File: config.mk
export PLATFORM = asap7
export DESIGN_NAME = uart_tx
export DESIGN_NICKNAME = d
export VERILOG_FILES = /design/src/rtl/uart_tx_pkg.sv /design/src/rtl/uart_tx_parity.sv /design/src/rtl/uart_tx.sv
export SDC_FILE = /design/constraint.sdc
export NUM_CORES = 1
export LEC_CHECK = 0
export ABC_AREA = 1
export ABC_CLOCK_PERIOD_IN_PS = 302
export BUFFER_PORTS_ARGS = -buffer_cell BUFx2_ASAP7_75t_R
export CAP_MARGIN = 20
export CELL_PAD_IN_SITES_DETAIL_PLACEMENT = 1
export CELL_PAD_IN_SITES_GLOBAL_PLACEMENT = 1
export CORE_ASPECT_RATIO = 1.4
export CORE_UTILIZATION = 48
export CORNER = TC
export CTS_BUF_LIST = BUFx8_ASAP7_75t_R
export CTS_CLUSTER_SIZE = 20
export DETAILED_ROUTE_END_ITERATION = 6
export PLACE_DENSITY = 0.85
export SYNTH_ARGS = -nofsm -noshare
export SYNTH_HDL_FRONTEND = slang
export SYNTH_SLANG_ARGS = --single-unit
File: constraint.sdc
# times in ps, capacitances in fF
create_clock -name clk -period 302 [get_ports clk]
set_clock_uncertainty 10 [all_clocks]
set_input_delay 60.4 -clock clk [delete_from_list [all_inputs] [get_ports clk]]
set_output_delay 60.4 -clock clk [all_outputs]
set_load 5 [all_outputs]
File: src/rtl/uart_tx_pkg.sv
// Shared types and line-level constants for the UART transmitter.
package uart_tx_pkg;
  typedef enum logic [2:0] {IDLE, START, DATA, PARITY, STOP} tx_state_t;

  localparam logic PAR_EVEN  = 1'b0;
  localparam logic PAR_ODD   = 1'b1;
  localparam logic START_BIT = 1'b0;
  localparam logic STOP_BIT  = 1'b1;
endpackage

File: src/rtl/uart_tx_parity.sv
// Combinational parity bit for a payload; even makes the total count of ones even.
module uart_tx_parity
  import uart_tx_pkg::*;
#(
  parameter int DATA_WIDTH = 8
) (
  input  logic [DATA_WIDTH-1:0] data_i,
  input  logic                  par_typ_i,
  output logic                  par_o
);
  assign par_o = (par_typ_i == PAR_ODD) ? ~^data_i : ^data_i;
endmodule

File: src/rtl/uart_tx.sv
// One-bit-per-clock UART transmitter: start, LSB-first data, optional parity, stop.
// TX_OUT and busy are registered and updated on the edge that enters each state.
module uart_tx
  import uart_tx_pkg::*;
#(
  parameter int DATA_WIDTH = 8
) (
  input  logic                  clk,
  input  logic                  rstn,
  input  logic [DATA_WIDTH-1:0] P_DATA,
  input  logic                  data_valid,
  input  logic                  par_typ,
  input  logic                  par_en,
  output logic                  TX_OUT,
  output logic                  busy
);
  localparam int CW = (DATA_WIDTH > 1) ? $clog2(DATA_WIDTH) : 1;
  localparam logic [CW-1:0] LAST_IDX = CW'(DATA_WIDTH - 1);

  tx_state_t             state_q;
  logic [DATA_WIDTH-1:0] shift_q;
  logic [CW-1:0]         idx_q;
  logic                  par_en_q;
  logic                  par_bit_q;
  logic                  par_w;

  uart_tx_parity #(.DATA_WIDTH(DATA_WIDTH)) u_parity (
    .data_i    (P_DATA),
    .par_typ_i (par_typ),
    .par_o     (par_w)
  );

  always_ff @(posedge clk or negedge rstn) begin
    if (!rstn) begin
      state_q   <= IDLE;
      shift_q   <= '0;
      idx_q     <= '0;
      par_en_q  <= 1'b0;
      par_bit_q <= 1'b0;
      TX_OUT    <= STOP_BIT;
      busy      <= 1'b0;
    end else begin
      case (state_q)
        IDLE: begin
          TX_OUT <= STOP_BIT;
          busy   <= 1'b0;
          if (data_valid) begin
            shift_q   <= P_DATA;
            par_en_q  <= par_en;
            par_bit_q <= par_w;
            state_q   <= START;
            TX_OUT    <= START_BIT;
            busy      <= 1'b1;
          end
        end
        START: begin
          // Payload is shifted out from bit 0; the register drains as bits go out.
          TX_OUT  <= shift_q[0];
          shift_q <= shift_q >> 1;
          idx_q   <= '0;
          state_q <= DATA;
        end
        DATA: begin
          if (idx_q == LAST_IDX) begin
            if (par_en_q) begin
              TX_OUT  <= par_bit_q;
              state_q <= PARITY;
            end else begin
              TX_OUT  <= STOP_BIT;
              state_q <= STOP;
            end
          end else begin
            TX_OUT  <= shift_q[0];
            shift_q <= shift_q >> 1;
            idx_q   <= idx_q + 1'b1;
          end
        end
        PARITY: begin
          TX_OUT  <= STOP_BIT;
          state_q <= STOP;
        end
        STOP: begin
          TX_OUT  <= STOP_BIT;
          busy    <= 1'b0;
          state_q <= IDLE;
        end
        default: begin
          TX_OUT  <= STOP_BIT;
          busy    <= 1'b0;
          state_q <= IDLE;
        end
      endcase
    end
  end
endmodule

==> flow_summary.yaml, run 1 <==
grt:
  global_route.usage.total_pct: 5.813
  global_route_wire_length_before_repair_um: 470
  via_count_of_the_first_global_routing_pass: 1155
  maximum_number_of_pins_on_one_net_before_global_route_repair: 19
  gr-total-overflow: 0
clock_network:
  clock_edge_transition_at_the_registers_on_the_reported_setup_and_hold_paths_ps: 14
  holdBufCountCts: 0
  cts.sink_count: 18
  number_of_clock_buffers_inserted_by_tritoncts: 3
  cts_setup_buffers: 0
  cts_tree: "done"
  cts.path.max_buffers: 2
  number_of_cells_upsized_or_downsized_after_cts: 0
  worstSkewPairLatency_ps: 44
  ctsHtreeMaxLevel: 1
  clockRootBuffer: "BUFx8"
setup_path:
  crit_fanout: 16
  endpoint_type_of_the_worst_setup_path: "register"
  worstSetupStartpointType: "register"
  arrival_ps: 305
  cp-startpoint: "state_q[1]"
  reg2reg_depth: 9
  required_time_at_the_endpoint_of_the_critical_path_ps: 330
  setup.worst_path.class: "register to register"
  worst-r2r-setup-slack_ps: 25
  reg2reg_from: "state_q[1]"
  regToRegEndpoint: "shift_q[3]"
floorplan:
  floorplan.die.width_um: 7.008
  initial_utilization_pct: 50.26
  chipHeight_um: 9.011
  fp.coreArea_um2: 33.53
  io_pins: 15
  dieArea_um2: 63.15
  core.rowCount: 25
final_layout:
  final_nets: 170
  antenna-diode-count: 0
  sequential_cell_area_um2: 6.823
  finish.utilization_pct: 61.70
  mostFrequentLayoutCell: "NOR2x1"
  nFillCells: 267
  mostFrequentLayoutCells: "NOR2x1, AO21x1, DFFASRHQNx1, TIEHIx1, BUFx2"
  multiInputGateArea_um2: 9.025
  area_growth_syn_to_layout_pct: 22.75
  layout-drive-gt1-share_pct: 27.56
run_status:
  outcome: "finished, final reports clean"
synth:
  ys_seq_area_share_pct: 40.48
  yosys_warning_total: 1
  postSynthRegisterBits: 18
  synthesis.area_um2: 16.85
  proportion_of_netlist_area_held_by_the_largest_area_contributor_pct: 40.48
  post-synth-top-area-cell: "DFFASRHQNx1"
  yosysUniqueCellTypes: 26
  postSynthAreaPerCell_um2: 0.1381
  top_cells_by_area_synth: "DFFASRHQNx1, NOR2x1, AO21x1, NAND2x1, XOR2x2"
  synthCells: 122
timing:
  final_period_minus_worst_setup_slack_ps: 276.6
  setup-violations-final: 0
  final_max_slew_viol_count: 0
  setup_tns_ps: 0
  fmax_ghz: 3.615
  final_min_period_over_clock_period_pct: 91.60
  rsz0062_at_grt: "no"
  slew-limit-headroom_pct: 74.56
  hold_viol_final: 0
  transition_time_of_the_tightest_slew_check_pin_ps: 81.40
power_and_ir_drop:
  peakVddDrop_mv: 7.680
  leakage_nw: 12.46
  power.density_cell_area_nw_per_um2: 23540
routing:
  drt.antenna.violating_nets: 0
  routed_via_count: 1056
  first_pass_iters: 2
  violation_count_after_the_first_detailed_routing_iteration: 14
  vias_per_cell: 5.126
  wl_per_cell_um: 1.296
  drc_errors: 0
  routed_wire_length_um: 267
run:
  max_cap_viol_count: 0
placement:
  finalWeightedCongestion: 0.5107
  port_buffers: 14
  dp.final_hpwl_um: 222.1
hold_path:
  worst_min_delay_path_class: "input pin to asynchronous set/reset pin"
## sequential cells by signal (all words and copies together) (netlist names)
register   count
shift_q        8
idx_q          3
state_q        3
TX_OUT         1
busy           1
par_bit_q      1
par_en_q       1
## power breakdown
part / switching (mW) / internal, mW / leakage, nW
registers: 0.0297 / 0.119 / 3.02
logic: 0.152 / 0.120 / 8.48
clock network: 0.0219 / 0.0448 / 0.955
## metrics by stage
stage	hold WS, ps	power [mW]	cell area [um^2]	cells	setup slack, ps
after global placement	48.25	0.4182	19.99	202	30.39
after CTS	15.08	0.4909	20.69	206	23.99
after global routing	16.02	0.5061	20.69	206	14.72
final	14.78	0.4870	20.69	206	25.37
after floorplan	23.73	0.3961	17.60	139	19.74
after detailed placement	49.21	0.4226	19.99	202	25.93
## how the worst max path moves through the flow
stage	endpoint	slack, ps	cells after the start
2_1_floorplan	shift_q[3]	20	10
6_report	shift_q[3]	25	9
5_1_grt	shift_q[4]	15	9
3_5_place_dp	shift_q[3]	26	9
3_3_place_gp	shift_q[3]	30	9
4_1_cts	shift_q[3]	24	9
## synthesized netlist by cell type
cell type / instances
NOR2x1: 23
AO21x1: 19
DFFASRHQNx1: 18
INVx1: 12
NAND2x1: 11
AOI21x1: 5
XOR2x2: 5
NOR2x2: 4
AND2x2: 3
AO21x2: 2
INVx3: 2
OA21x2: 2
OAI21x1: 2
XNOR2x2: 2
AND2x4: 1
AND3x4: 1
AO221x1: 1
AOI22x1: 1
BUFx3: 1
BUFx6f: 1
INVx2: 1
NAND2x2: 1
NAND3x1: 1
NOR3x1: 1
OR3x1: 1
TIEHIx1: 1
## cell type report
| type | instances | share of cell area (%) |
|---|---|---|
| multi-input combinational | 86 | 43.62 |
| tap | 50 | 7.047 |
| tie | 18 | 3.806 |
| inverter | 15 | 3.524 |
| clock buffer | 4 | 3.383 |
| timing repair buffer | 15 | 5.638 |
| sequential | 18 | 32.98 |
## worst max-delay path, cell delays in order, from the launching register on
cell and delay (ps):
DFFASRHQNx1 75, INVx3 16, NAND2x2 14, NOR2x2 24, NOR2x2 22, INVx3 12
NOR2x2 12, NOR2x2 37, NOR2x1 19, AO21x2 28
## cell families (layout without fill, tap and decap cells)
kind of cell	count (synthesis)	count (layout)	synth area share (%)
compound gates	32	32	18.86
xor+xnor	7	7	6.661
buf+inv	17	34	5.709
flops	18	18	40.48
other cells	1	18	0.2595
simple gates	47	47	28.03
## layer usage
metal	routed length, um	global-route usage [%]
M5	15	2.780
M7	0	0
M6	0	0
M3	148	13.29
M2	90	10.25
M4	13	1.836
No activity file was read; power rests on OpenSTA's default activity.
==> inputs of run 2 (changes only) <==
--- a/config.mk
+++ b/config.mk
@@ -6,18 +6,18 @@
 export NUM_CORES = 1
 export LEC_CHECK = 0
 export ABC_AREA = 1
-export ABC_CLOCK_PERIOD_IN_PS = 302
+export ABC_CLOCK_PERIOD_IN_PS = 350
 export BUFFER_PORTS_ARGS = -buffer_cell BUFx2_ASAP7_75t_R
 export CAP_MARGIN = 20
 export CELL_PAD_IN_SITES_DETAIL_PLACEMENT = 1
 export CELL_PAD_IN_SITES_GLOBAL_PLACEMENT = 1
 export CORE_ASPECT_RATIO = 1.4
-export CORE_UTILIZATION = 48
+export CORE_UTILIZATION = 52
 export CORNER = TC
 export CTS_BUF_LIST = BUFx8_ASAP7_75t_R
 export CTS_CLUSTER_SIZE = 20
 export DETAILED_ROUTE_END_ITERATION = 6
-export PLACE_DENSITY = 0.85
+export PLACE_DENSITY = 0.9
 export SYNTH_ARGS = -nofsm -noshare
 export SYNTH_HDL_FRONTEND = slang
 export SYNTH_SLANG_ARGS = --single-unit
==> constraint.sdc (replaced) <==
# times in ps, capacitances in fF
create_clock -name clk -period 350 [get_ports clk]
set_clock_uncertainty 10 [all_clocks]
set_input_delay 70 -clock clk [delete_from_list [all_inputs] [get_ports clk]]
set_output_delay 70 -clock clk [all_outputs]
set_load 5 [all_outputs]
==> flow_summary.yaml, run 2 (synthesized netlist as in run 1, its figures left out) <==
run_status:
  outcome: "finished, final reports clean"
floorplan:
  io_pins: 15
  core.rowCount: 24
  fp.coreArea_um2: 30.79
  floorplan.die.width_um: 6.811
  chipHeight_um: 8.735
  initial_utilization_pct: 54.73
  dieArea_um2: 59.49
timing:
  final_min_period_over_clock_period_pct: 83.59
  final_max_slew_viol_count: 0
  final.setup.worst_slack_ps: 57.45
  rsz0062_at_grt: "no"
  transition_time_of_the_tightest_slew_check_pin_ps: 80.70
  hold_slack_ps: 23.52
  final_period_minus_worst_setup_slack_ps: 292.6
  hold_viol_final: 0
  slew-limit-headroom_pct: 74.78
  setup_tns_ps: 0
  setup-violations-final: 0
  fmax_ghz: 3.418
placement:
  finalWeightedCongestion: 0.4993
  dp.final_hpwl_um: 252.4
  dp.cells: 200
  port_buffers: 14
  worst_slack_placed_ps: 60.25
  post_dp_cell_area_um2: 19.87
power_and_ir_drop:
  power.density_cell_area_nw_per_um2: 20600
  leakage_nw: 12.34
  peakVddDrop_mv: 6.991
clock_network:
  clock_edge_transition_at_the_registers_on_the_reported_setup_and_hold_paths_ps: 14
  holdBufCountCts: 0
  cts_setup_buffers: 0
  cts.path.max_buffers: 2
  worstSkewPairLatency_ps: 44
  cts_tree: "done"
  number_of_cells_upsized_or_downsized_after_cts: 0
  clockRootBuffer: "BUFx8"
  number_of_clock_buffers_inserted_by_tritoncts: 3
  cts.sink_count: 18
  ctsHtreeMaxLevel: 1
final_layout:
  largest_register: "shift_q"
  mostFrequentLayoutCells: "NOR2x1, AO21x1, DFFASRHQNx1, TIEHIx1, BUFx2"
  largest_reg_flops: 8
  nFillCells: 250
  reg.largest.list: "shift_q x8, idx_q x3, state_q x3"
  area_growth_syn_to_layout_pct: 22.06
  final_nets: 170
  mostFrequentLayoutCell: "NOR2x1"
  layout-drive-gt1-share_pct: 27.56
  design_area_um2: 20.57
  antenna-diode-count: 0
  finish.cell_count_without_fillers: 204
grt:
  maximum_number_of_pins_on_one_net_before_global_route_repair: 19
  global_route.usage.total_pct: 7.100
  via_count_of_the_first_global_routing_pass: 1147
  global_route_wire_length_before_repair_um: 516
  gr-total-overflow: 0
setup_path:
  timing.critical_path.cells: "INVx3, NAND2x2, NOR2x2, NOR2x2, BUFx3, NOR2x1, NAND2x1, OA21x2"
  worstSetupStartpointType: "register"
  cp_slowest_stage_delay_ps: 74
  arrival_ps: 310
  crit_fanout: 16
  required_time_at_the_endpoint_of_the_critical_path_ps: 367
  setup.worst_path.class: "register to register"
  timing.critical_path.max_delay_family: "simple AND/OR/NAND/NOR gates"
  cp_common_cell: "NOR2x2"
  critical_path.n_buffers_inverters: 2
  endpoint_type_of_the_worst_setup_path: "register"
  critical-path-slowest-cell: "DFFASRHQNx1"
routing:
  routed_wire_length_um: 306
  violation_count_after_the_first_detailed_routing_iteration: 12
  first_pass_iters: 3
  drt.antenna.violating_nets: 0
  routed_via_count: 1076
  wl_per_cell_um: 1.500
  drc_errors: 0
  vias_per_cell: 5.275
run:
  max_cap_viol_count: 0
hold_path:
  worst_min_delay_path_class: "input pin to asynchronous set/reset pin"
run 2: cell types whose count changed in the layout (fill, tap and decap cells not counted):
cell	previous run	this run
BUFx6f	1	0
BUFx3	0	1
run 2: per-layer routing:
| layer | wire length (um) | global-route usage, % | vias up | share of wire, % |
|---|---|---|---|---|
| M7 | 0 | 0 | - | 0 |
| M4 | 20 | 2.007 | 13 | 6.5 |
| M5 | 13 | 2.999 | 0 | 4.2 |
| M3 | 178 | 16.32 | 44 | 58 |
| M2 | 94 | 12.56 | 583 | 31 |
| M6 | 0 | 0 | 0 | 0 |
| M1 | - | - | 436 | - |
run 2: worst reg2reg max path, delay by kind of cell (launching register included):
kind	cells	stage delay, ps
buf+inv	2	52
simple gates	5	116
flops	1	74
compound gates	1	24
run 2: path summary, 6_finish.rpt:
check                           start        to  slack [ps]  cells after the start
max                        state_q[1]  idx_q[0]          57                      8
min reg2reg                  idx_q[1]  idx_q[1]          50                      1
max in group asynchronous        rstn    TX_OUT         265                      1
max reg2reg                state_q[1]  idx_q[0]          57                      8
min                              rstn  idx_q[2]          24                      1
min in group clk               par_en  par_en_q          37                      2
run 2: per-stage QoR:
step,power (mW),utilization [%]
2_1_floorplan,0.3418,-
3_3_place_gp,0.3564,64.54
3_5_place_dp,0.3651,64.54
4_1_cts,0.4251,66.81
5_1_grt,0.4382,66.81
6_report,0.4238,66.81
run 2: where the power goes:
part / internal (mW) / leakage [nW] / switching, mW
Sequential: 0.102 / 3.02 / 0.0260
Combinational: 0.101 / 8.37 / 0.136
Clock: 0.0387 / 0.955 / 0.0201
Total: 0.242 / 12.3 / 0.182
run 2: layout make-up:
| cell class | instances | area (um^2) | share of cell area [%] |
|---|---|---|---|
| Multi-Input combinational cell | 86 | 9.025 | 43.87 |
| Inverter | 15 | 0.7290 | 3.544 |
| Timing Repair Buffer | 15 | 1.108 | 5.386 |
| Clock buffer | 4 | 0.6998 | 3.402 |
| Tie cell | 18 | 0.7873 | 3.827 |
| Tap cell | 48 | 1.400 | 6.804 |
| Sequential cell | 18 | 6.823 | 33.17 |
==> inputs of run 3 (changes only) <==
--- a/config.mk
+++ b/config.mk
@@ -5,19 +5,19 @@
 export SDC_FILE = /design/constraint.sdc
 export NUM_CORES = 1
 export LEC_CHECK = 0
-export ABC_AREA = 1
-export ABC_CLOCK_PERIOD_IN_PS = 350
+export ABC_AREA = 0
+export ABC_CLOCK_PERIOD_IN_PS = 280
 export BUFFER_PORTS_ARGS = -buffer_cell BUFx2_ASAP7_75t_R
 export CAP_MARGIN = 20
 export CELL_PAD_IN_SITES_DETAIL_PLACEMENT = 1
 export CELL_PAD_IN_SITES_GLOBAL_PLACEMENT = 1
 export CORE_ASPECT_RATIO = 1.4
-export CORE_UTILIZATION = 52
+export CORE_UTILIZATION = 48
 export CORNER = TC
 export CTS_BUF_LIST = BUFx8_ASAP7_75t_R
 export CTS_CLUSTER_SIZE = 20
 export DETAILED_ROUTE_END_ITERATION = 6
-export PLACE_DENSITY = 0.9
+export PLACE_DENSITY = 0.85
 export SYNTH_ARGS = -nofsm -noshare
 export SYNTH_HDL_FRONTEND = slang
 export SYNTH_SLANG_ARGS = --single-unit
==> constraint.sdc (replaced) <==
# times in ps, capacitances in fF
create_clock -name clk -period 280 [get_ports clk]
set_clock_uncertainty 10 [all_clocks]
set_input_delay 56 -clock clk [delete_from_list [all_inputs] [get_ports clk]]
set_output_delay 56 -clock clk [all_outputs]
set_load 5 [all_outputs]
==> flow_summary.yaml, run 3 <==
synth:
  synthCells: 106
  ys_seq_area_share_pct: 43.90
  post-synth-top-area-cell: "DFFASRHQNx1"
  yosysUniqueCellTypes: 25
  synth.most_common_cell: "DFFASRHQNx1"
  postSynthAreaPerCell_um2: 0.1466
  top_cells_by_area_synth: "DFFASRHQNx1, NAND2x1, XNOR2x2, AOI21x1, OA211x2"
  yosys_warning_total: 1
  yosys-top-cells-count: "DFFASRHQNx1, INVx1, NAND2x1, AOI21x1, OA211x2"
  synthArstFlopShare_pct: 100.0
  postSynthRegisterBits: 18
  synthesis.area_um2: 15.54
  proportion_of_netlist_area_held_by_the_largest_area_contributor_pct: 43.90
  synth_flop_cell: "DFFASRHQNx1"
timing:
  final_max_slew_viol_count: 0
  fmax_ghz: 3.833
  rsz0062_at_grt: "no"
  final_period_minus_worst_setup_slack_ps: 260.9
  final_min_period_over_clock_period_pct: 93.19
  transition_time_of_the_tightest_slew_check_pin_ps: 79.48
  slew-limit-headroom_pct: 75.16
  hold_viol_final: 0
  setup-violations-final: 0
floorplan:
  chipHeight_um: 8.733
  initial_utilization_pct: 50.47
  io_pins: 15
  fp.coreArea_um2: 30.79
  dieArea_um2: 59.46
  core.rowCount: 24
  floorplan.die.width_um: 6.809
clock_network:
  cts_setup_buffers: 0
  ctsHtreeMaxLevel: 1
  holdBufCountCts: 0
  cts_tree: "done"
  clock_edge_transition_at_the_registers_on_the_reported_setup_and_hold_paths_ps: 14
  number_of_clock_buffers_inserted_by_tritoncts: 3
  clockRootBuffer: "BUFx8"
  number_of_cells_upsized_or_downsized_after_cts: 0
  cts.path.max_buffers: 2
  cts.sink_count: 18
  worstSkewPairLatency_ps: 44
routing:
  routed_via_count: 1137
  routedLengthm2_um: 92
  m3_wirelength_um: 182
  wl_per_cell_um: 1.569
  drc_errors: 0
  vias_per_cell: 5.772
  drt.antenna.violating_nets: 0
  routed_wire_length_um: 309
  first_pass_iters: 2
  wl_m4_um: 25
  violation_count_after_the_first_detailed_routing_iteration: 38
placement:
  port_buffers: 14
  finalWeightedCongestion: 0.4984
  dp.final_hpwl_um: 255.2
  post_dp_cell_area_um2: 19.65
power_and_ir_drop:
  peakVddDrop_mv: 8.382
  leakage_nw: 12.84
  power.density_cell_area_nw_per_um2: 27100
grt:
  gr-total-overflow: 0
  global_route.usage.total_pct: 6.715
  maximum_number_of_pins_on_one_net_before_global_route_repair: 19
  global_route_wire_length_before_repair_um: 497
  via_count_of_the_first_global_routing_pass: 1140
final_layout:
  nFillCells: 240
  mostFrequentLayoutCells: "DFFASRHQNx1, TIEHIx1, BUFx2"
  area_growth_syn_to_layout_pct: 29.83
  largest_register: "shift_q"
  antenna-diode-count: 0
  finish.utilization_pct: 65.53
  final_nets: 164
  layout-drive-gt1-share_pct: 36.24
  largest_reg_flops: 8
  design_area_um2: 20.18
  reg.largest.list: "shift_q x8, idx_q x3, state_q x3"
run:
  max_cap_viol_count: 0
setup_path:
  cp_slowest_stage_delay_ps: 62
  crit_fanout: 5
  arrival_ps: 290
  critical-path-slowest-cell: "DFFASRHQNx1"
  reg2reg_from: "idx_q[0]"
  cp_num_cells: 6
  timing.critical_path.max_delay_family: "simple AND/OR/NAND/NOR gates"
  setup.worst_path.class: "register to register"
  regToRegEndpoint: "shift_q[0]"
  worst-r2r-setup-slack_ps: 19
  endpoint_type_of_the_worst_setup_path: "register"
  required_time_at_the_endpoint_of_the_critical_path_ps: 309
  cp_common_cell: "OR3x1"
  reg2reg_depth: 6
  timing.critical_path.cells: "OR3x1, OR3x1, OA211x2, NAND2x2, BUFx6f, AOI21x1"
  critical_path.n_buffers_inverters: 1
  worstSetupStartpointType: "register"
hold_path:
  worst_min_delay_path_class: "input pin to asynchronous set/reset pin"
run_status:
  outcome: "finished, final reports clean"
==> run 3: cell types whose count changed after synthesis, moves of 3 or more <==
cell	before	now
AND3x1	0	5
AO21x1	19	6
AOI21x1	5	8
BUFx2	0	3
NOR2x1	23	3
NOR2x2	4	0
OA211x2	0	8
OR3x1	1	5
XNOR2x2	2	6
==> run 3: kinds of logic (layout without fill, tap and decap cells) <==
group,Yosys count,after routing,share of synthesized area [%]
xor+xnor,9,9,9.287
simple gates,32,32,18.86
other cells,1,18,0.2814
buf+inv,15,41,5.066
flops,18,18,43.90
compound gates,31,31,22.61
==> run 3: cell type report <==
class	instances	area (um^2)	share of cell area (%)
timing repair buffer	27	2.274	11.27
tie	18	0.7873	3.902
sequential	18	6.823	33.82
inverter	11	0.4811	2.384
tap	48	1.400	6.936
clock buffer	3	0.5249	2.601
multi-input combinational	72	7.888	39.09
==> run 3: worst register-to-register path: stages (launching register included) <==
cell and delay (ps):
DFFASRHQNx1 62, OR3x1 45, OR3x1 38, OA211x2 45, NAND2x2 21, BUFx6f 24
AOI21x1 11
==> run 3: layer usage <==
metal	part of all wire [%]	global-route usage [%]	vias to the layer above
M7	0	0	-
M6	0	0	0
M5	2.6	2.162	0
M4	8.1	2.156	9
M3	59	15.49	62
M2	30	12.26	629
M1	-	-	437
==> run 3: how the worst max path moves through the flow <==
stage          slack [ps]          to        from
2_1_floorplan          -2  shift_q[7]    idx_q[0]
3_3_place_gp           22  shift_q[1]    idx_q[0]
3_5_place_dp           22  shift_q[4]  state_q[0]
4_1_cts                21  shift_q[0]    idx_q[0]
5_1_grt                13  shift_q[0]    idx_q[0]
6_report               19  shift_q[0]    idx_q[0]
==> run 3: metrics by stage <==
| stage | setup TNS [ps] | cells | hold slack (ps) | power, mW | setup WS [ps] |
|---|---|---|---|---|---|
| detailed placement | 0 | 194 | 47.93 | 0.4874 | 21.83 |
| floorplan | -1.661 | 123 | 19.33 | 0.4110 | -1.661 |
| global placement | 0 | 194 | 47.03 | 0.4791 | 22.08 |
| finish | 0 | 197 | 10.31 | 0.5469 | 19.07 |
| CTS | 0 | 197 | 11.58 | 0.5477 | 21.08 |
| global route | 0 | 197 | 12.25 | 0.5633 | 13.47 |
==> run 3: report_power, final <==
| part | switching (mW) | leakage (nW) | internal, mW |
|---|---|---|---|
| Clock | 0.0242 | 0.716 | 0.0365 |
| Sequential | 0.0308 | 3.15 | 0.135 |
| Combinational | 0.162 | 8.97 | 0.158 |
| Total | 0.217 | 12.8 | 0.330 |
